The PDK used here is IHP SG13G2 with a modified .lib file: the timing, capacitance and power values were changed, while the .lef, .gds and wire RC files are unchanged. All results below are for the modified .lib, and differ from what the original PDK gives.

$ cat config.mk
export PLATFORM = ihp-sg13g2
export DESIGN_NAME = t16_exec
export DESIGN_NICKNAME = d
export VERILOG_FILES = /design/src/rtl/t16_pkg.sv /design/src/rtl/t16_regfile.sv /design/src/rtl/t16_exec.sv
export SDC_FILE = /design/constraint.sdc
export NUM_CORES = 1
export LEC_CHECK = 0
export BUFFER_PORTS_ARGS = -buffer_cell sg13g2_buf_2
export CELL_PAD_IN_SITES_DETAIL_PLACEMENT = 1
export CELL_PAD_IN_SITES_GLOBAL_PLACEMENT = 1
export CORE_ASPECT_RATIO = 1.4
export CORE_MARGIN = 30
export CORE_UTILIZATION = 45
export DETAILED_ROUTE_END_ITERATION = 8
export LIB_FILES = /design/modified/sg13g2_stdcell_typ_1p20V_25C.lib
export PLACE_DENSITY = 0.82
export SYNTH_ARGS = -nofsm -noshare
export SYNTH_HDL_FRONTEND = slang
export SYNTH_SLANG_ARGS = --single-unit
export TNS_END_PERCENT = 50
$ cat constraint.sdc
create_clock -name clk -period 1.5 [get_ports clk]
set_input_delay 0.3 -clock clk [delete_from_list [all_inputs] [get_ports clk]]
set_output_delay 0.3 -clock clk [all_outputs]
set_load 0.02 [all_outputs]
$ cat src/rtl/t16_pkg.sv
// Shared definitions for the tiny16 execute controller: opcodes, ALU op codes,
// flag bit positions, branch conditions and the controller state encoding.
package t16_pkg;

  localparam logic [3:0] OPC_ADD   = 4'h0;
  localparam logic [3:0] OPC_SUB   = 4'h1;
  localparam logic [3:0] OPC_AND   = 4'h2;
  localparam logic [3:0] OPC_OR    = 4'h3;
  localparam logic [3:0] OPC_SHIFT = 4'h4;
  localparam logic [3:0] OPC_LDUI  = 4'h5;
  localparam logic [3:0] OPC_LDLI  = 4'h6;
  localparam logic [3:0] OPC_CMP   = 4'h7;
  localparam logic [3:0] OPC_BCC   = 4'h8;

  localparam logic [2:0] ALU_ADD   = 3'd0;
  localparam logic [2:0] ALU_SUB   = 3'd1;
  localparam logic [2:0] ALU_AND   = 3'd2;
  localparam logic [2:0] ALU_OR    = 3'd3;
  localparam logic [2:0] ALU_SHIFT = 3'd4;
  localparam logic [2:0] ALU_LDUI  = 3'd5;

  // Flags are packed {z,c,n,v}
  localparam int FLAG_Z = 3;
  localparam int FLAG_C = 2;
  localparam int FLAG_N = 1;
  localparam int FLAG_V = 0;

  localparam logic [2:0] COND_ALWAYS = 3'd0;
  localparam logic [2:0] COND_Z      = 3'd1;
  localparam logic [2:0] COND_NZ     = 3'd2;
  localparam logic [2:0] COND_C      = 3'd3;
  localparam logic [2:0] COND_NC     = 3'd4;
  localparam logic [2:0] COND_N      = 3'd5;
  localparam logic [2:0] COND_NN     = 3'd6;
  localparam logic [2:0] COND_V      = 3'd7;

  typedef enum logic [1:0] {
    ST_IDLE = 2'd0,
    ST_READ = 2'd1,
    ST_EXEC = 2'd2,
    ST_WB   = 2'd3
  } state_t;

  function automatic logic cond_met(input logic [2:0] cond, input logic [3:0] f);
    logic hit;
    hit = 1'b0;
    case (cond)
      COND_ALWAYS: hit = 1'b1;
      COND_Z:      hit = f[FLAG_Z];
      COND_NZ:     hit = ~f[FLAG_Z];
      COND_C:      hit = f[FLAG_C];
      COND_NC:     hit = ~f[FLAG_C];
      COND_N:      hit = f[FLAG_N];
      COND_NN:     hit = ~f[FLAG_N];
      COND_V:      hit = f[FLAG_V];
      default:     hit = 1'b0;
    endcase
    return hit;
  endfunction

  function automatic logic writes_rd(input logic [3:0] opc);
    return opc <= OPC_LDLI;
  endfunction

  function automatic logic updates_flags(input logic [3:0] opc);
    return opc <= OPC_CMP;
  endfunction

endpackage

$ cat src/rtl/t16_regfile.sv
// 8x16 register file: two operand read ports, one debug read port and one
// synchronous write port. r0 always reads zero and ignores writes.
module t16_regfile
  import t16_pkg::*;
(
  input  logic        clk,
  input  logic        rst,
  input  logic        i_we,
  input  logic [2:0]  i_waddr,
  input  logic [15:0] i_wdata,
  input  logic [2:0]  i_raddr1,
  input  logic [2:0]  i_raddr2,
  input  logic [2:0]  i_dbg_addr,
  output logic [15:0] o_rdata1,
  output logic [15:0] o_rdata2,
  output logic [15:0] o_dbg_data
);

  logic [15:0] r_mem [8];

  always_ff @(posedge clk) begin
    if (rst) begin
      for (int i = 0; i < 8; i++) r_mem[i] <= '0;
    end else if (i_we && (i_waddr != 3'd0)) begin
      r_mem[i_waddr] <= i_wdata;
    end
  end

  // Reads are combinational, so a same-cycle write is seen only after the edge
  assign o_rdata1   = (i_raddr1   == 3'd0) ? 16'h0000 : r_mem[i_raddr1];
  assign o_rdata2   = (i_raddr2   == 3'd0) ? 16'h0000 : r_mem[i_raddr2];
  assign o_dbg_data = (i_dbg_addr == 3'd0) ? 16'h0000 : r_mem[i_dbg_addr];

endmodule

$ cat src/rtl/t16_exec.sv
// tiny16 execute controller: accepts one instruction per four cycles, drives an
// external ALU, captures its result and flags, and writes back or branches.
module t16_exec
  import t16_pkg::*;
(
  input  logic        clk,
  input  logic        rst,
  input  logic        instr_valid,
  output logic        instr_ready,
  input  logic [15:0] instr,
  output logic [2:0]  alu_op,
  output logic [15:0] alu_in1,
  output logic [15:0] alu_in2,
  input  logic [15:0] alu_out,
  input  logic [3:0]  alu_flags,
  output logic        done,
  output logic        illegal,
  output logic        br_taken,
  output logic [7:0]  br_offset,
  output logic [3:0]  flags,
  input  logic [2:0]  dbg_addr,
  output logic [15:0] dbg_data
);

  state_t      r_state;
  logic [15:0] r_instr;
  logic [2:0]  r_alu_op;
  logic [15:0] r_alu_in1;
  logic [15:0] r_alu_in2;
  logic [15:0] r_result;
  logic [3:0]  r_alu_flags;
  logic [3:0]  r_flags;
  logic        r_done;
  logic        r_illegal;
  logic        r_br_taken;
  logic [7:0]  r_br_offset;

  logic [3:0]  w_opc;
  logic [2:0]  w_rd;
  logic [7:0]  w_imm;
  logic [15:0] w_rdata1;
  logic [15:0] w_rdata2;
  logic        w_we;

  assign w_opc = r_instr[15:12];
  assign w_rd  = r_instr[11:9];
  assign w_imm = r_instr[7:0];
  assign w_we  = (r_state == ST_WB) && writes_rd(w_opc);

  t16_regfile u_regfile (
    .clk        (clk),
    .rst        (rst),
    .i_we       (w_we),
    .i_waddr    (w_rd),
    .i_wdata    (r_result),
    .i_raddr1   (r_instr[8:6]),
    .i_raddr2   (r_instr[5:3]),
    .i_dbg_addr (dbg_addr),
    .o_rdata1   (w_rdata1),
    .o_rdata2   (w_rdata2),
    .o_dbg_data (dbg_data)
  );

  always_ff @(posedge clk) begin
    if (rst) begin
      r_state     <= ST_IDLE;
      r_instr     <= '0;
      r_alu_op    <= '0;
      r_alu_in1   <= '0;
      r_alu_in2   <= '0;
      r_result    <= '0;
      r_alu_flags <= '0;
      r_flags     <= '0;
      r_done      <= 1'b0;
      r_illegal   <= 1'b0;
      r_br_taken  <= 1'b0;
      r_br_offset <= '0;
    end else begin
      r_done     <= 1'b0;
      r_illegal  <= 1'b0;
      r_br_taken <= 1'b0;
      case (r_state)
        ST_IDLE: begin
          if (instr_valid) begin
            r_instr <= instr;
            r_state <= ST_READ;
          end
        end
        ST_READ: begin
          // Branches and illegal opcodes leave the ALU port untouched
          case (w_opc)
            OPC_ADD, OPC_SUB, OPC_AND, OPC_OR, OPC_SHIFT: begin
              r_alu_op  <= w_opc[2:0];
              r_alu_in1 <= w_rdata1;
              r_alu_in2 <= w_rdata2;
            end
            OPC_LDUI: begin
              r_alu_op  <= ALU_LDUI;
              r_alu_in1 <= '0;
              r_alu_in2 <= {8'h00, w_imm};
            end
            OPC_LDLI: begin
              r_alu_op  <= ALU_OR;
              r_alu_in1 <= '0;
              r_alu_in2 <= {8'h00, w_imm};
            end
            OPC_CMP: begin
              r_alu_op  <= ALU_SUB;
              r_alu_in1 <= w_rdata1;
              r_alu_in2 <= w_rdata2;
            end
            default: ;
          endcase
          r_state <= ST_EXEC;
        end
        ST_EXEC: begin
          // The ALU latched its flags at the mid-cycle negedge; both are stable here
          r_result    <= alu_out;
          r_alu_flags <= alu_flags;
          r_state     <= ST_WB;
        end
        ST_WB: begin
          r_done <= 1'b1;
          if (updates_flags(w_opc)) r_flags <= r_alu_flags;
          if (w_opc == OPC_BCC) begin
            r_br_offset <= w_imm;
            r_br_taken  <= cond_met(w_rd, r_flags);
          end
          if (w_opc > OPC_BCC) r_illegal <= 1'b1;
          r_state <= ST_IDLE;
        end
        default: r_state <= ST_IDLE;
      endcase
    end
  end

  assign instr_ready = (r_state == ST_IDLE);
  assign alu_op      = r_alu_op;
  assign alu_in1     = r_alu_in1;
  assign alu_in2     = r_alu_in2;
  assign done        = r_done;
  assign illegal     = r_illegal;
  assign br_taken    = r_br_taken;
  assign br_offset   = r_br_offset;
  assign flags       = r_flags;

endmodule
$ cat ihp-sg13g2_excerpts/config.mk
# Excerpt of ihp-sg13g2/config.mk
# A value set with ?= is a default, which the design's own settings replace.
export DONT_USE_CELLS += \
sg13g2_lgcp_1 \
sg13g2_sighold \
sg13g2_slgcp_1 \
sg13g2_dfrbp_2
export IO_PLACER_V ?= Metal2
export IO_PLACER_H ?= Metal3
export CORE_MARGIN ?= 17.5
export PLACE_DENSITY ?= 0.65
export MIN_ROUTING_LAYER    ?= Metal2
export MAX_ROUTING_LAYER    ?= Metal5
$ cat ihp-sg13g2_excerpts/tech.lef
# Excerpt of ihp-sg13g2/lef/sg13g2_tech.lef
LAYER Metal2
  TYPE ROUTING ;
  DIRECTION VERTICAL ;
  PITCH 0.48 ;
  WIDTH 0.20 ;
END Metal2
LAYER Metal3
  TYPE ROUTING ;
  DIRECTION HORIZONTAL ;
  PITCH 0.42 ;
  WIDTH 0.20 ;
END Metal3
LAYER Metal4
  TYPE ROUTING ;
  DIRECTION VERTICAL ;
  PITCH 0.48 ;
  WIDTH 0.20 ;
END Metal4
LAYER Metal5
  TYPE ROUTING ;
  DIRECTION HORIZONTAL ;
  PITCH 0.42 ;
  WIDTH 0.20 ;
END Metal5
# Excerpt of ihp-sg13g2/lef/sg13g2_stdcell.lef
SITE CoreSite
  CLASS CORE ;
  SIZE 0.48 BY 3.78 ;
END CoreSite
$ cat ihp-sg13g2_excerpts/setRC.tcl
# Excerpt of ihp-sg13g2/setRC.tcl
# Resistance in kohm and capacitance in pF, per um of wire. Final timing uses extracted values instead.
set_layer_rc -layer Metal2 -resistance 2.53519E-03 -capacitance 1.69121E-04
set_layer_rc -layer Metal3 -resistance 1.54329E-03 -capacitance 1.82832E-04
set_layer_rc -layer Metal4 -resistance 6.31424E-04 -capacitance 1.66454E-04
set_layer_rc -layer Metal5 -resistance 6.84051E-04 -capacitance 8.57431E-05
set_wire_rc -signal -resistance 2.07259E-03 -capacitance 1.73072E-04
set_wire_rc -clock -resistance 2.48603E-03 -capacitance 1.44812E-04
$ cat ihp-sg13g2_excerpts/modified/cells.lib
/* modified .lib: these are not the original PDK's values */
/* Excerpt of the modified library that the flow read. Cells: for some kinds of gate, the type with
   the most total area after synthesis of run 1. It also covers part of the worst setup path after
   layout of run 1. Some of that path's arcs have their delay table, with only the index points near
   the path's slews and loads. Where several tables fit an arc's edges, the slowest sets its delay;
   tables that set no delay on this path are left out. The other tables are samples, cut to their
   first index points. Everything else is left out. */
/* /design/modified/sg13g2_stdcell_typ_1p20V_25C.lib (modified) */
library (sg13g2_stdcell_typ_1p20V_25C) {
  delay_model : table_lookup;
  capacitive_load_unit (1,pf);
  leakage_power_unit : "1pW";
  time_unit : "1ns";
  voltage_unit : "1V";
  input_threshold_pct_fall : 50;
  input_threshold_pct_rise : 50;
  nom_voltage : 1.2;
  output_threshold_pct_fall : 50;
  output_threshold_pct_rise : 50;
  slew_lower_threshold_pct_fall : 20;
  slew_lower_threshold_pct_rise : 20;
  slew_upper_threshold_pct_fall : 80;
  slew_upper_threshold_pct_rise : 80;
  power_lut_template (POWER_7x7ds1) {
    variable_1 : input_transition_time;
    variable_2 : total_output_net_capacitance;
  }
  lu_table_template (TIMING_DELAY_7x7ds1) {
    variable_1 : input_net_transition;
    variable_2 : total_output_net_capacitance;
  }
  power_lut_template (passive_POWER_7x1ds1) {
    variable_1 : input_transition_time;
  }
  cell (sg13g2_a21oi_1) {
    area : 9.072;
    cell_leakage_power : 141.951;
    pin (Y) {
      direction : "output";
      function : "!((A1*A2)+B1)";
      max_capacitance : 0.3;
    }
    pin (A1) {
      direction : "input";
      capacitance : 0.0022303;
      rise_capacitance : 0.00220958;
      fall_capacitance : 0.00225102;
    }
    pin (A2) {
      direction : "input";
      capacitance : 0.00225662;
      rise_capacitance : 0.00229091;
      fall_capacitance : 0.00222234;
    }
    pin (B1) {
      direction : "input";
      capacitance : 0.00212993;
      rise_capacitance : 0.00218211;
      fall_capacitance : 0.00207776;
    }
  }
  cell (sg13g2_a22oi_1) {
    area : 10.8486;
    pin (Y) {
      direction : "output";
      function : "!((A1*A2)+(B1*B2))";
      max_capacitance : 0.3;
      timing () {
        related_pin : "A2";
        timing_sense : negative_unate;
        timing_type : combinational;
        when : "(A1 * B1)";
        cell_fall (TIMING_DELAY_7x7ds1) {
          index_1 ("0.0186, 0.0966");
          index_2 ("0.001, 0.0234");
          values ( \
            "0.0353191, 0.104647", \
            "0.0573569, 0.131899" \
          );
        }
      }
    }
    pin (A1) {
      direction : "input";
      capacitance : 0.00229667;
      rise_capacitance : 0.00227962;
      fall_capacitance : 0.00231372;
    }
    pin (A2) {
      direction : "input";
      capacitance : 0.00229081;
      rise_capacitance : 0.00232882;
      fall_capacitance : 0.0022528;
    }
    pin (B1) {
      direction : "input";
      capacitance : 0.00224802;
      rise_capacitance : 0.00234954;
      fall_capacitance : 0.00214652;
    }
    pin (B2) {
      direction : "input";
      capacitance : 0.00223139;
      rise_capacitance : 0.0022783;
      fall_capacitance : 0.00218448;
    }
  }
  cell (sg13g2_and2_1) {
    area : 9.072;
    cell_leakage_power : 105.96;
    pin (X) {
      direction : "output";
      function : "(A*B)";
      max_capacitance : 0.3;
      timing () {
        related_pin : "A";
        timing_sense : positive_unate;
        timing_type : combinational;
        cell_rise (TIMING_DELAY_7x7ds1) {
          index_1 ("0.0186, 0.0966");
          index_2 ("0.001, 0.0234");
          values ( \
            "0.0841978, 0.171554", \
            "0.125079, 0.213671" \
          );
        }
      }
    }
    pin (A) {
      direction : "input";
      capacitance : 0.00251713;
      rise_capacitance : 0.00251893;
      fall_capacitance : 0.00251533;
    }
    pin (B) {
      direction : "input";
      capacitance : 0.00251076;
      rise_capacitance : 0.0025636;
      fall_capacitance : 0.00245791;
    }
  }
  cell (sg13g2_buf_1) {
    area : 7.2576;
    cell_leakage_power : 81.6346;
    pin (X) {
      direction : "output";
      function : "A";
      max_capacitance : 0.3;
    }
    pin (A) {
      direction : "input";
      capacitance : 0.00239919;
      rise_capacitance : 0.00243029;
      fall_capacitance : 0.00236809;
    }
  }
  cell (sg13g2_buf_2) {
    area : 9.072;
    pin (X) {
      direction : "output";
      function : "A";
      max_capacitance : 0.6;
      timing () {
        related_pin : "A";
        timing_sense : positive_unate;
        timing_type : combinational;
        cell_rise (TIMING_DELAY_7x7ds1) {
          index_1 ("0.0186, 0.0966, 0.174");
          index_2 ("0.001, 0.0468, 0.078");
          values ( \
            "0.0740102, 0.166587, 0.224356", \
            "0.123431, 0.217434, 0.275141", \
            "0.155408, 0.251366, 0.309161" \
          );
        }
      }
    }
    pin (A) {
      direction : "input";
      capacitance : 0.00277642;
      rise_capacitance : 0.00282278;
      fall_capacitance : 0.00273005;
    }
  }
  cell (sg13g2_buf_8) {
    area : 23.5872;
    pin (X) {
      direction : "output";
      function : "A";
      max_capacitance : 2.4;
      timing () {
        related_pin : "A";
        timing_sense : positive_unate;
        timing_type : combinational;
        cell_rise (TIMING_DELAY_7x7ds1) {
          index_1 ("0.0186, 0.0966, 0.174");
          index_2 ("0.001, 0.1872");
          values ( \
            "0.0737489, 0.169899", \
            "0.123656, 0.221357", \
            "0.156124, 0.256418" \
          );
        }
        cell_fall (TIMING_DELAY_7x7ds1) {
          index_1 ("0.0186, 0.0966");
          index_2 ("0.001, 0.1872");
          values ( \
            "0.0832139, 0.169731", \
            "0.132261, 0.220375" \
          );
        }
      }
    }
    pin (A) {
      direction : "input";
      capacitance : 0.00907973;
      rise_capacitance : 0.00923138;
      fall_capacitance : 0.00892808;
    }
  }
  cell (sg13g2_dfrbpq_1) {
    area : 48.9888;
    cell_leakage_power : 515.621;
    pin (Q) {
      direction : "output";
      function : "IQ";
      max_capacitance : 0.3;
      timing () {
        related_pin : "CLK";
        timing_sense : non_unate;
        timing_type : rising_edge;
        cell_rise (TIMING_DELAY_7x7ds1) {
          index_1 ("0.0186, 0.0966, 0.174");
          index_2 ("0.001, 0.0234");
          values ( \
            "0.135991, 0.192754", \
            "0.168678, 0.225941", \
            "0.19101, 0.248168" \
          );
        }
      }
    }
    pin (CLK) {
      direction : "input";
      capacitance : 0.00199417;
      rise_capacitance : 0.00213793;
      fall_capacitance : 0.00182645;
      internal_power () {
        rise_power (passive_POWER_7x1ds1) {
          index_1 ("0.0186, 0.0966, 0.174");
          values ( \
            "0.0086165, 0.00831519, 0.00833578" \
          );
        }
      }
    }
    pin (D) {
      direction : "input";
      capacitance : 0.00102213;
      rise_capacitance : 0.00101486;
      fall_capacitance : 0.0010294;
    }
    pin (RESET_B) {
      direction : "input";
      capacitance : 0.0036624;
      rise_capacitance : 0.00366954;
      fall_capacitance : 0.00365643;
    }
    ff (IQ,IQN) {
      clear : "RESET_B'";
      clocked_on : "CLK";
      next_state : "D";
    }
  }
  cell (sg13g2_inv_1) {
    area : 5.4432;
    cell_leakage_power : 63.6332;
    pin (Y) {
      direction : "output";
      function : "!(A)";
      max_capacitance : 0.3;
      timing () {
        related_pin : "A";
        timing_sense : negative_unate;
        timing_type : combinational;
        cell_rise (TIMING_DELAY_7x7ds1) {
          index_1 ("0.0186, 0.0966, 0.174");
          index_2 ("0.001, 0.0234");
          values ( \
            "0.0248833, 0.102725", \
            "0.0481984, 0.154129", \
            "0.0598458, 0.194846" \
          );
        }
      }
    }
    pin (A) {
      direction : "input";
      capacitance : 0.00309685;
      rise_capacitance : 0.00315274;
      fall_capacitance : 0.00304097;
    }
  }
  cell (sg13g2_mux2_1) {
    area : 18.144;
    cell_leakage_power : 327.631;
    pin (X) {
      direction : "output";
      function : "(!S*A0)+(S*A1)";
      max_capacitance : 0.3;
      timing () {
        related_pin : "A0";
        timing_sense : positive_unate;
        timing_type : combinational;
        cell_rise (TIMING_DELAY_7x7ds1) {
          index_1 ("0.0186, 0.0966, 0.174");
          index_2 ("0.001, 0.0234");
          values ( \
            "0.0575442, 0.108982", \
            "0.0834113, 0.135091", \
            "0.101014, 0.153344" \
          );
        }
      }
      internal_power () {
        related_pin : "S";
        rise_power (POWER_7x7ds1) {
          index_1 ("0.0186, 0.0966");
          index_2 ("0.001, 0.0234, 0.039");
          values ( \
            "0.00517376, 0.0053907, 0.00540638", \
            "0.0051217, 0.00532764, 0.00536092" \
          );
        }
      }
    }
    pin (A0) {
      direction : "input";
      capacitance : 0.00239127;
      rise_capacitance : 0.00242779;
      fall_capacitance : 0.00235475;
    }
    pin (A1) {
      direction : "input";
      capacitance : 0.00248076;
      rise_capacitance : 0.00251713;
      fall_capacitance : 0.0024444;
    }
    pin (S) {
      direction : "input";
      capacitance : 0.00434327;
      rise_capacitance : 0.00438307;
      fall_capacitance : 0.00430347;
    }
  }
  cell (sg13g2_nand2_1) {
    area : 7.2576;
    cell_leakage_power : 99.1196;
    pin (Y) {
      direction : "output";
      function : "!(A*B)";
      max_capacitance : 0.3;
      timing () {
        related_pin : "A";
        timing_sense : negative_unate;
        timing_type : combinational;
        cell_rise (TIMING_DELAY_7x7ds1) {
          index_1 ("0.0186, 0.0966");
          index_2 ("0.001, 0.0234, 0.039");
          values ( \
            "0.0184016, 0.0703568, 0.105378", \
            "0.0354015, 0.104906, 0.141176" \
          );
        }
      }
    }
    pin (A) {
      direction : "input";
      capacitance : 0.00213559;
      rise_capacitance : 0.00216645;
      fall_capacitance : 0.00210472;
    }
    pin (B) {
      direction : "input";
      capacitance : 0.00220381;
      rise_capacitance : 0.00229106;
      fall_capacitance : 0.00211655;
    }
  }
  cell (sg13g2_nor2b_1) {
    area : 9.072;
    cell_leakage_power : 91.1806;
    pin (Y) {
      direction : "output";
      function : "!(A+!B_N)";
      max_capacitance : 0.3;
      internal_power () {
        related_pin : "B_N";
        rise_power (POWER_7x7ds1) {
          index_1 ("0.0186, 0.0966, 0.174");
          index_2 ("0.001, 0.0234, 0.039");
          values ( \
            "0.00222658, 0.00231193, 0.00230584", \
            "0.00217574, 0.00228499, 0.0023328", \
            "0.00215872, 0.00225907, 0.00226255" \
          );
        }
      }
    }
    pin (A) {
      direction : "input";
      capacitance : 0.00213414;
      rise_capacitance : 0.00218809;
      fall_capacitance : 0.00208019;
    }
    pin (B_N) {
      direction : "input";
      capacitance : 0.00165413;
      rise_capacitance : 0.00167617;
      fall_capacitance : 0.00163209;
    }
  }
  cell (sg13g2_nor2b_2) {
    area : 12.7008;
    pin (Y) {
      direction : "output";
      function : "!(A+!B_N)";
      max_capacitance : 0.6;
      timing () {
        related_pin : "A";
        timing_sense : negative_unate;
        timing_type : combinational;
        cell_rise (TIMING_DELAY_7x7ds1) {
          index_1 ("0.0186, 0.0966");
          index_2 ("0.001, 0.0468");
          values ( \
            "0.0254992, 0.138542", \
            "0.0425834, 0.167862" \
          );
        }
      }
    }
    pin (A) {
      direction : "input";
      capacitance : 0.0041403;
      rise_capacitance : 0.00425443;
      fall_capacitance : 0.00402619;
    }
    pin (B_N) {
      direction : "input";
      capacitance : 0.00195674;
      rise_capacitance : 0.00198926;
      fall_capacitance : 0.00192422;
    }
  }
  cell (sg13g2_o21ai_1) {
    area : 9.072;
    cell_leakage_power : 97.5128;
    pin (Y) {
      direction : "output";
      function : "!((A1+A2)*B1)";
      max_capacitance : 0.3;
      timing () {
        related_pin : "A2";
        timing_sense : negative_unate;
        timing_type : combinational;
        cell_rise (TIMING_DELAY_7x7ds1) {
          index_1 ("0.0186, 0.0966");
          index_2 ("0.001, 0.0234, 0.039");
          values ( \
            "0.0526354, 0.194728, 0.291362", \
            "0.0791077, 0.226793, 0.323744" \
          );
        }
      }
    }
    pin (A1) {
      direction : "input";
      capacitance : 0.00313554;
      rise_capacitance : 0.00322169;
      fall_capacitance : 0.0030494;
    }
    pin (A2) {
      direction : "input";
      capacitance : 0.00310676;
      rise_capacitance : 0.00328061;
      fall_capacitance : 0.0029329;
    }
    pin (B1) {
      direction : "input";
      capacitance : 0.00298496;
      rise_capacitance : 0.00306865;
      fall_capacitance : 0.00290127;
    }
  }
  cell (sg13g2_or4_1) {
    area : 14.5152;
    cell_leakage_power : 151.413;
    pin (X) {
      direction : "output";
      function : "(A+B+C+D)";
      max_capacitance : 0.3;
      timing () {
        related_pin : "A";
        timing_sense : positive_unate;
        timing_type : combinational;
        cell_rise (TIMING_DELAY_7x7ds1) {
          index_1 ("0.0186, 0.0966");
          index_2 ("0.001, 0.0234");
          values ( \
            "0.0493115, 0.100149", \
            "0.0807599, 0.131486" \
          );
        }
      }
    }
    pin (A) {
      direction : "input";
      capacitance : 0.00282076;
      rise_capacitance : 0.00283511;
      fall_capacitance : 0.0028064;
    }
    pin (B) {
      direction : "input";
      capacitance : 0.00272189;
      rise_capacitance : 0.00276015;
      fall_capacitance : 0.00268365;
    }
    pin (C) {
      direction : "input";
      capacitance : 0.00268619;
      rise_capacitance : 0.00274175;
      fall_capacitance : 0.00263063;
    }
    pin (D) {
      direction : "input";
      capacitance : 0.0025967;
      rise_capacitance : 0.00271036;
      fall_capacitance : 0.00248303;
    }
  }
  cell (sg13g2_tiehi) {
    area : 7.2576;
    cell_leakage_power : 56.3241;
    pin (L_HI) {
      direction : "output";
      function : "1";
    }
  }
  cell (sg13g2_xor2_1) {
    area : 14.5152;
    cell_leakage_power : 138.613;
    pin (X) {
      direction : "output";
      function : "(A^B)";
      max_capacitance : 0.3;
      timing () {
        related_pin : "A";
        timing_sense : non_unate;
        timing_type : combinational;
        cell_rise (TIMING_DELAY_7x7ds1) {
          index_1 ("0.0186, 0.0966");
          index_2 ("0.001, 0.0234");
          values ( \
            "0.0657733, 0.213547", \
            "0.0978204, 0.250619" \
          );
        }
      }
    }
    pin (A) {
      direction : "input";
      capacitance : 0.00482603;
      rise_capacitance : 0.00488347;
      fall_capacitance : 0.00476858;
    }
    pin (B) {
      direction : "input";
      capacitance : 0.00431391;
      rise_capacitance : 0.00438209;
      fall_capacitance : 0.00424574;
    }
  }
}
# results with the modified .lib
The excerpt's cells in the synthesized netlist of run 1
{"cell_type": "dfrbpq_1", "count": 206, "total_area_um2": 10091.7}
{"cell_type": "mux2_1", "count": 163, "total_area_um2": 2957.5}
{"cell_type": "nor2b_1", "count": 121, "total_area_um2": 1097.7}
{"cell_type": "nand2_1", "count": 137, "total_area_um2": 994.3}
{"cell_type": "a21oi_1", "count": 72, "total_area_um2": 653.2}
{"cell_type": "buf_1", "count": 74, "total_area_um2": 537.1}
{"cell_type": "o21ai_1", "count": 53, "total_area_um2": 480.8}
{"cell_type": "buf_2", "count": 25, "total_area_um2": 226.8}
{"cell_type": "a22oi_1", "count": 16, "total_area_um2": 173.6}
{"cell_type": "buf_8", "count": 7, "total_area_um2": 165.1}
{"cell_type": "inv_1", "count": 27, "total_area_um2": 147.0}
{"cell_type": "and2_1", "count": 3, "total_area_um2": 27.2}
{"cell_type": "or4_1", "count": 1, "total_area_um2": 14.5}
{"cell_type": "xor2_1", "count": 1, "total_area_um2": 14.5}
{"cell_type": "tiehi", "count": 1, "total_area_um2": 7.3}
{"cell_type": "types not in the excerpt (15)", "count": 165, "total_area_um2": 3469.1}
{"cell_type": "all cells", "count": 1072, "total_area_um2": 21057.3}

Cell delays on the worst setup path of the routed design of run 1
Loads are pin plus wire capacitance. Wire resistance can move a delay away from a plain table lookup.
{"block": "layout_launch", "path_kind": "input -> output", "input_arrival_ns": 0.3000}
{"cell_type": "buf_8", "arc": "A->X", "edges": "fall->fall", "wire_delay_in_ns": 0.0002, "input_slew_ns": 0.0003, "output_load_pF": 0.0874, "cell_delay_ns": 0.1094, "t_out_ns": 0.4096}
{"cell_type": "nor2b_2", "arc": "A->Y", "edges": "fall->rise", "wire_delay_in_ns": 0.0033, "input_slew_ns": 0.0626, "output_load_pF": 0.0251, "cell_delay_ns": 0.0980, "t_out_ns": 0.5110}
{"cell_type": "buf_8", "arc": "A->X", "edges": "rise->rise", "wire_delay_in_ns": 0.0002, "input_slew_ns": 0.1013, "output_load_pF": 0.0512, "cell_delay_ns": 0.1517, "t_out_ns": 0.6629}
{"cell_type": "buf_8", "arc": "A->X", "edges": "rise->rise", "wire_delay_in_ns": 0.0005, "input_slew_ns": 0.0533, "output_load_pF": 0.0198, "cell_delay_ns": 0.1057, "t_out_ns": 0.7692}
{"cell_type": "a22oi_1", "arc": "A2->Y", "edges": "rise->fall", "wire_delay_in_ns": 0.0002, "input_slew_ns": 0.0325, "output_load_pF": 0.0043, "cell_delay_ns": 0.0495, "t_out_ns": 0.8188}
{"cell_type": "o21ai_1", "arc": "A2->Y", "edges": "fall->rise", "wire_delay_in_ns": 0.0000, "input_slew_ns": 0.0440, "output_load_pF": 0.0107, "cell_delay_ns": 0.1234, "t_out_ns": 0.9422}
{"cell_type": "buf_2", "arc": "A->X", "edges": "rise->rise", "wire_delay_in_ns": 0.0002, "input_slew_ns": 0.1276, "output_load_pF": 0.0235, "cell_delay_ns": 0.1825, "t_out_ns": 1.1250}
{"block": "layout_capture", "arrival_time_ns": 1.1254, "required_time_ns": 1.2000, "slack_ns": 0.0746}

# results with the modified .lib
==> impl_metrics.tcl, run 1 <==
set metrics [dict create \
    start_util 0.456 \
    core.rowCount 67 \
    worstSetupEndpoint "dbg_data[4]" \
    status "complete, no violations" \
    postSynthAreaPerCell_sq_um 19.6 \
    wirelength_mm 47.9 \
    yosys.area.top_type "dfrbpq_1" \
    wl_metal3_mm 19.7 \
    antenna_found_initial 0 \
    n_tap_cell 0 \
    overflow 0 \
    die_y_um 316 \
    cts_max_path_buffers 3 \
    period_needed_ps 1430 \
    drive_gt1_frac 0.129 \
    timing.rr.start "r_state[1]" \
    first_global_vias 9614 \
    routedLengthmetal2_mm 26.6 \
    synth_ff_type "dfrbpq_1" \
    cp-startpoint "dbg_addr[0]" \
    wl_metal4_mm 1.67 \
    netlist-cell-type-count 30 \
    io_pins 109 \
    clock-skew-final_ps 7.14 \
    die_w_um 243 \
    worst_pin_slew_ps 444 \
    firstDrtPassIters 4 \
    gp_congestion 0.512 \
    drt_iter0_drc 530 \
    worstPathArrival_ps 1130 \
    topRoutingLayerUsed "Metal5" \
    setup_slack_ps 74.6 \
    yosysSeqAreaShare 0.479 \
    max_freq_mhz 702 \
    cp.required_ps 1200 \
    synth_area_sq_um 21100 \
    rsz0062_at_grt "yes" \
    cts.clk_slew.worst_paths_ps 30 \
    cts_tree "built" \
    antenna_left 0 \
    wl_per_cell_um 32.9 \
    worst-setup-path-type "in -> out" \
    viasPerCell 6.15 \
    clkSinkCount 206 \
    rrSetupSlack_ps 130 \
    dp_slack_ps -221 \
    route.detailed.drc 0 \
    power_density_nw_per_um2 397 \
    drv_fanout 0 \
    grt.total_usage 0.0821 \
    vias 8952 \
    core_sq_um 46200 \
    ys_seq_elements 206 \
    dieArea_sq_um 76700 \
    slew_violations 0 \
    rr_endpoint "u_regfile.r_mem[7][9]" \
    nets 1496 \
    io_buffers 108 \
    endpoint_kind "primary output" \
    peakVddDrop_mv 16.0 \
    slew_headroom 0.823 \
    synth_warnings 1 \
    hp-class "in -> reg" \
    cts_buffers 31 \
    dpl.hpwl_mm 37.5 \
    final_cell_area_sq_um 25400 \
    finalHoldViolCount 0 \
    yosysTopAreaCellShare 0.479 \
    root_buffer "buf_8" \
    n_antenna_cell 0 \
    reg2reg_depth 5 \
    leakagePower_uw 1.28 \
    grt_max_degree 9 \
    min_period_over_period 0.950 \
    clk_latency_ps 430 \
    grt_pass1_wl_mm 72.0 \
    syn_to_final_growth_pct 20.7 \
    drv_cap 0 \
    synth_area_leaders "dfrbpq_1 (48%), mux2_1 (14%), mux4_1 (8.7%)" \
    final-setup-viol-count 0 \
    dpl_cell_area_sq_um 23600 \
    start_kind "primary input" \
    syn_inst 1072 \
    worst-path-max-fanout 8 \
    htree_levels 2 \
]
==> sequential cells by signal, summed over array words and instances (netlist names), named ones only <==
signal	count
r_alu_flags	4
done	1
br_offset	8
alu_op	3
u_regfile.r_mem	112
alu_in1	16
br_taken	1
r_instr	16
flags	4
r_state	2
alu_in2	16
r_result	16
illegal	1
==> worst max-delay path, stage by stage <==
cell and delay [ps]:
buf_8 110, nor2b_2 100, buf_8 150, buf_8 110, a22oi_1 50, o21ai_1 120
buf_2 180
==> metal layers <==
layer   vias up  GRT usage
Metal4        2    0.00256
Metal5        -          0
Metal3      227      0.120
Metal2     4169      0.216
Metal1     4554          -
==> worst min path at each step <==
stage / from / endpoint / slack (ps) / cells past startpoint
after floorplan: r_alu_flags[0] / flags[0] / 220 / 2
after global placement: r_alu_flags[3] / flags[3] / 220 / 2
after detailed placement: r_alu_flags[3] / flags[3] / 230 / 2
after CTS: instr[14] / r_instr[14] / 2 / 3
after global routing: alu_out[11] / r_result[11] / -2 / 3
final: alu_out[11] / r_result[11] / 30 / 3
==> cell families after synthesis <==
logic type / after synthesis / share of synthesized area
xor+xnor: 1 / 0.000689
simple gates: 308 / 0.124
flops: 206 / 0.479
mux: 211 / 0.227
buf+inv: 147 / 0.0695
compound gates: 198 / 0.0993
other cells: 1 / 0.000345
==> final cells by class <==
type	instances	area [sq um]
Fill cell	2915	20800
Sequential cell	206	10100
Multi-Input combinational cell	718	9500
Timing Repair Buffer	264	2770
Tie cell	206	1500
Clock buffer	34	1400
Inverter	27	147
==> stage by stage <==
stage	utilization	cells	power, uW	hold slack (ps)	TNS [ps]
final	0.550	1455	10100	33.2	0
after floorplan	-	1277	6420	217	0
after CTS	0.543	1437	10100	2.29	0
after global placement	0.510	1396	6660	221	-1180
after global routing	0.550	1455	10400	-1.52	0
after detailed placement	0.511	1398	6680	226	-4440
==> cell usage in the layout (no fill, tap or decap), drive strengths merged, types with 3 or more instances in the layout <==
cell type and count:
buf 277, dfrbpq 206, tiehi 206, mux2 163, nand2 138, nor2b 121, a21oi 72, o21ai 53
mux4 48, a221oi 33, inv 27, a21o 24, dlygate4sd3 21, a22oi 16, nand2b 10, nand3b 9
nand4 7, nor2 6, nor3 6, nand3 5, and2 3
==> report_power, final <==
part / switching, uW / internal [uW]
clock network: 1470 / 1950
registers: 83.4 / 5880
logic: 401 / 285
==> synth_stat cells (16+ instances only) <==
master and number:
a22oi_1 16, mux4_1 48, nand2_1 137, buf_2 25, inv_1 27, nor2b_1 121
a21o_1 24, buf_1 74, mux2_1 163, dfrbpq_1 206, a21oi_1 72, a221oi_1 33
o21ai_1 53
==> timing repair <==
action                                 CTS  global route
setup buffers                            1             1
hold buffers                             4            17
endpoints found under the hold margin    4            17
gates resized for setup                  6             2
pin swaps                                0             0
setup endpoints to repair               16             9
Power figures use the tool's default switching activity.
==> inputs of run 2 (changes only) <==
Settings changed: CELL_PAD_IN_SITES_GLOBAL_PLACEMENT 1 to 2, CORE_UTILIZATION 45 to 42, PLACE_DENSITY 0.82 to 0.88.
Clock period 1.5 ns to 1.6 ns, I/O delays scaled along.
# results with the modified .lib
==> impl_metrics.tcl, run 2 (synthesized netlist as in run 1, its figures left out) <==
set metrics [dict create \
    root_buffer "buf_8" \
    cts_tree "built" \
    viasPerCell 6.06 \
    start_util 0.422 \
    min_period_over_period 0.951 \
    fillCellCount 3244 \
    die_w_um 249 \
    hold-worst-slack_ps 51.6 \
    drv_cap 0 \
    slowest_stage "buf_4" \
    worstPathArrival_ps 1200 \
    start_kind "primary input" \
    wl_per_cell_um 33.1 \
    min_to "r_result[6]" \
    dpl.hpwl_mm 37.4 \
    rrSetupSlack_ps 290 \
    antenna_found_initial 0 \
    core_sq_um 49900 \
    worst_pin_slew_ps 401 \
    final-setup-viol-count 0 \
    drive_gt1_frac 0.127 \
    wirelength_mm 47.5 \
    cts_hold_buffers 0 \
    hold_depth 3 \
    clock-skew-final_ps 9.40 \
    dieArea_sq_um 81000 \
    cts_buffers 31 \
    drv_fanout 0 \
    crit_top_cell "buf_2" \
    grt_pass1_wl_mm 71.4 \
    period_needed_ps 1520 \
    clk_latency_ps 430 \
    cp.required_ps 1280 \
    n_antenna_cell 0 \
    n_tap_cell 0 \
    peakVddDrop_mv 7.71 \
    die_y_um 325 \
    rsz0062_at_grt "yes" \
    grt.total_usage 0.0764 \
    status "complete, no violations" \
    power_density_nw_per_um2 379 \
    max_freq_mhz 658 \
    syn_to_final_growth_pct 18.2 \
    antenna_left 0 \
    finalPower_uw 9430 \
    slew_headroom 0.840 \
    hp-class "in -> reg" \
    io_buffers 108 \
    overflow 0 \
    largest_register_ffs 112 \
    hp-start "alu_out[6]" \
    htree_levels 2 \
    route.detailed.drc 0 \
    rr_endpoint "alu_in1[12]" \
    worst-setup-path-type "in -> out" \
    worst-path-max-fanout 7 \
    dpl_cell_area_sq_um 23500 \
    slew_violations 0 \
    gp_congestion 0.508 \
    grt_max_degree 9 \
    nets 1475 \
    cts_max_path_buffers 3 \
    leakagePower_uw 1.54 \
    final_cell_area_sq_um 24900 \
    io_pins 109 \
    layout_common_cells "dfrbpq_1 (206), tiehi (206), mux2_1 (163), nand2_1 (137), buf_2 (127)" \
    core.rowCount 70 \
    first_global_vias 9373 \
    firstDrtPassIters 4 \
    cp_cell_sequence "buf_2, nor2b_1, buf_4, a22oi_1, o21ai_1, buf_2" \
    vias 8683 \
    timing.rr.start "r_state[0]" \
    finalHoldViolCount 0 \
    regMostFlops "u_regfile.r_mem" \
    reg2reg_depth 6 \
    endpoint_kind "primary output" \
    critPathMaxStageDelay_ps 220 \
    cts.clk_slew.worst_paths_ps 40 \
    drt_iter0_drc 470 \
    clkSinkCount 206 \
]
[run 2: changes by cell type in the layout (fill, tap and decap cells not counted)]
| cell | previous run | this run |
|---|---|---|
| buf_1 | 92 | 97 |
| dlygate4sd3_1 | 21 | 0 |
| buf_4 | 5 | 7 |
| nor2b_1 | 120 | 121 |
| buf_8 | 28 | 18 |
| nor2b_2 | 1 | 0 |
| buf_16 | 29 | 28 |
| buf_2 | 123 | 127 |
[run 2: worst max-delay path, delay by kind of cell]
kind,cells,cell delay (ps)
buffers and inverters,3,530
AO/OA/AOI/OAI,2,200
AND/OR/NAND/NOR,1,150
[run 2: worst max-delay path by stage]
stage / start / to / slack [ps] / cells past startpoint
floorplan: dbg_addr[0] / dbg_data[10] / 220 / 5
global placement: dbg_addr[1] / dbg_data[4] / -20 / 7
detailed placement: dbg_addr[1] / dbg_data[4] / -30 / 7
CTS: dbg_addr[1] / dbg_data[4] / 4 / 7
global route: dbg_addr[0] / dbg_data[4] / -10 / 6
finish: dbg_addr[0] / dbg_data[4] / 80 / 6
[run 2: metrics by stage]
| stage | setup WS [ps] | setup TNS, ps | util | std cells |
|---|---|---|---|---|
| final | 79.1 | 0 | 0.498 | 1434 |
| after global routing | -12.4 | -12.4 | 0.498 | 1434 |
| after CTS | 3.71 | 0 | 0.498 | 1434 |
| after detailed placement | -33.5 | -33.5 | 0.470 | 1400 |
| after global placement | -15.7 | -15.7 | 0.470 | 1399 |
| after floorplan | 219 | 0 | - | 1277 |
[run 2: power breakdown]
part           internal [uW]  switching (uW)  total [uW]
Clock                   1830            1400        3240
Sequential              5510            76.1        5590
Combinational            236             366         603
[run 2: layout make-up]
type	count	area [sq um]	area share
inverters	27	147	0.00591
tie cells	206	1500	0.0601
multi-input cells	718	9490	0.382
repair buffers	243	2250	0.0904
flip-flops and latches	206	10100	0.406
clock buffers	34	1400	0.0564
[run 2: routing by layer]
metal   routed length (um)  up-vias  global-route usage  share of wire
Metal1                   -     4505                   -              -
Metal2               26400     4007               0.197           0.56
Metal3               19900      169               0.115           0.42
Metal4                1170        2             0.00168          0.025
Metal5                  11        -                   0        0.00023
[run 2: timing repair]
action | in CTS | in global routing
gates resized for setup | 3 | 3
endpoints found under the hold margin | 0 | 0
endpoints found under the setup margin | 2 | 6
cloned | 0 | 0
setup buffers | 0 | 0
==> inputs of run 3 (changes only) <==
Settings changed: PLACE_DENSITY 0.88 to default, PLACE_DENSITY_LB_ADDON from default to 0.1.
# results with the modified .lib
==> impl_metrics.tcl, run 3 (synthesized netlist as in run 1, its figures left out) <==
set metrics [dict create \
    rrSetupSlack_ps 240 \
    grt_pass1_wl_mm 73.3 \
    first_global_vias 9331 \
    worstPathArrival_ps 1210 \
    hold-worst-slack_ps 43.9 \
    root_buffer "buf_8" \
    min_period_over_period 0.954 \
    dpl_cell_area_sq_um 23600 \
    cts_buffers 31 \
    io_pins 109 \
    reg2reg_depth 5 \
    endpoint_kind "primary output" \
    rsz0062_at_grt "yes" \
    final_cell_area_sq_um 25100 \
    clock-skew-final_ps 6.67 \
    core.rowCount 70 \
    n_tap_cell 0 \
    io_buffers 108 \
    firstDrtPassIters 4 \
    finalHoldViolCount 0 \
    n_antenna_cell 0 \
    cp.depth 7 \
    worstSetupEndpoint "dbg_data[3]" \
    slowest_stage "buf_2" \
    worst-path-max-fanout 8 \
    cp-startpoint "dbg_addr[1]" \
    largest_register_ffs 112 \
    critPathTopFamily "buffers and inverters" \
    overflow 0 \
    nets 1480 \
    timing.rr.start "r_state[0]" \
    clk_latency_ps 430 \
    dp_slack_ps -5.70 \
    gp_congestion 0.512 \
    route.detailed.drc 0 \
    drive_gt1_frac 0.136 \
    slew_violations 0 \
    layout_common_cells "dfrbpq_1 (206), tiehi (206), mux2_1 (163), nand2_1 (137), buf_2 (133)" \
    syn_to_final_growth_pct 19.0 \
    cts.clk_slew.worst_paths_ps 40 \
    htree_levels 2 \
    rr_endpoint "u_regfile.r_mem[5][9]" \
    vias 8532 \
    core_sq_um 49900 \
    start_kind "primary input" \
    dpl.hpwl_mm 39.3 \
    antenna_found_initial 0 \
    grt_max_degree 9 \
    leakagePower_uw 1.54 \
    wirelength_mm 49.8 \
    start_util 0.422 \
    viasPerCell 5.93 \
    cp.required_ps 1280 \
    die_w_um 249 \
    cts_tree "built" \
    max_freq_mhz 655 \
    antenna_left 0 \
    hp-class "in -> reg" \
    die_y_um 325 \
    slew_headroom 0.826 \
    power_density_nw_per_um2 378 \
    status "complete, no violations" \
    critical_path_buf_inv_count 4 \
    drt_iter0_drc 382 \
    finish.utilization 0.502 \
    wl_per_cell_um 34.6 \
    peakVddDrop_mv 7.84 \
    finalPower_uw 9480 \
    cp_cell_sequence "buf_2, buf_8, buf_8, mux2_1, a22oi_1, o21ai_1, buf_2" \
    clkSinkCount 206 \
    drv_cap 0 \
    critPathMaxStageDelay_ps 200 \
    dieArea_sq_um 81000 \
    worst-setup-path-type "in -> out" \
    cts_max_path_buffers 3 \
    final-setup-viol-count 0 \
    drv_fanout 0 \
    worst_pin_slew_ps 437 \
    grt.total_usage 0.0797 \
    regMostFlops "u_regfile.r_mem" \
    period_needed_ps 1530 \
    setup_slack_ps 72.9 \
]
-- run 3: worst min-delay path, stage by stage --
cell     delay, ps
buf_2           70
nand2_1         20
a21oi_1         30
-- run 3: timing repair --
action / 4_1_cts / 5_1_grt
setup buffers: 0 / 6
hold buffers: 0 / 0
setup endpoints to repair: 0 / 12
gates resized for setup: 0 / 5
-- run 3: worst min-delay path by stage --
| stage | start | end | slack (ps) | cells past startpoint |
|---|---|---|---|---|
| final | instr[2] | r_instr[2] | 40 | 3 |
| after global routing | alu_out[13] | r_result[13] | 0.4 | 3 |
| after CTS | instr[2] | r_instr[2] | 20 | 3 |
| after floorplan | r_alu_flags[0] | flags[0] | 220 | 2 |
| after global placement | r_alu_flags[1] | flags[1] | 220 | 2 |
| after detailed placement | br_offset[0] | br_offset[0] | 230 | 2 |
-- run 3: report_power, final --
group	internal (uW)	switching, uW
clock network	1830	1420
logic	249	382
registers	5510	76.4
-- run 3: final cells by class --
class | instances | area (sq um)
sequential | 206 | 10100
multi-input combinational | 718 | 9500
clock buffer | 34 | 1400
tie | 206 | 1500
inverter | 27 | 147
timing repair buffer | 248 | 2420
fill | 3185 | 24900
-- run 3: per-stage QoR --
stage / instances / setup TNS, ps
3_5_place_dp: 1399 / -5.70
4_1_cts: 1433 / 0
3_3_place_gp: 1398 / 0
2_1_floorplan: 1277 / 0
6_report: 1439 / 0
5_1_grt: 1439 / 0
-- run 3: layer usage --
metal	share of wire	GRT usage	vias up	routed length, um
Metal1	-	-	4526	-
Metal5	0.00074	0	-	37
Metal4	0.018	0.00121	3	891
Metal3	0.41	0.117	90	20200
Metal2	0.58	0.210	3913	28700
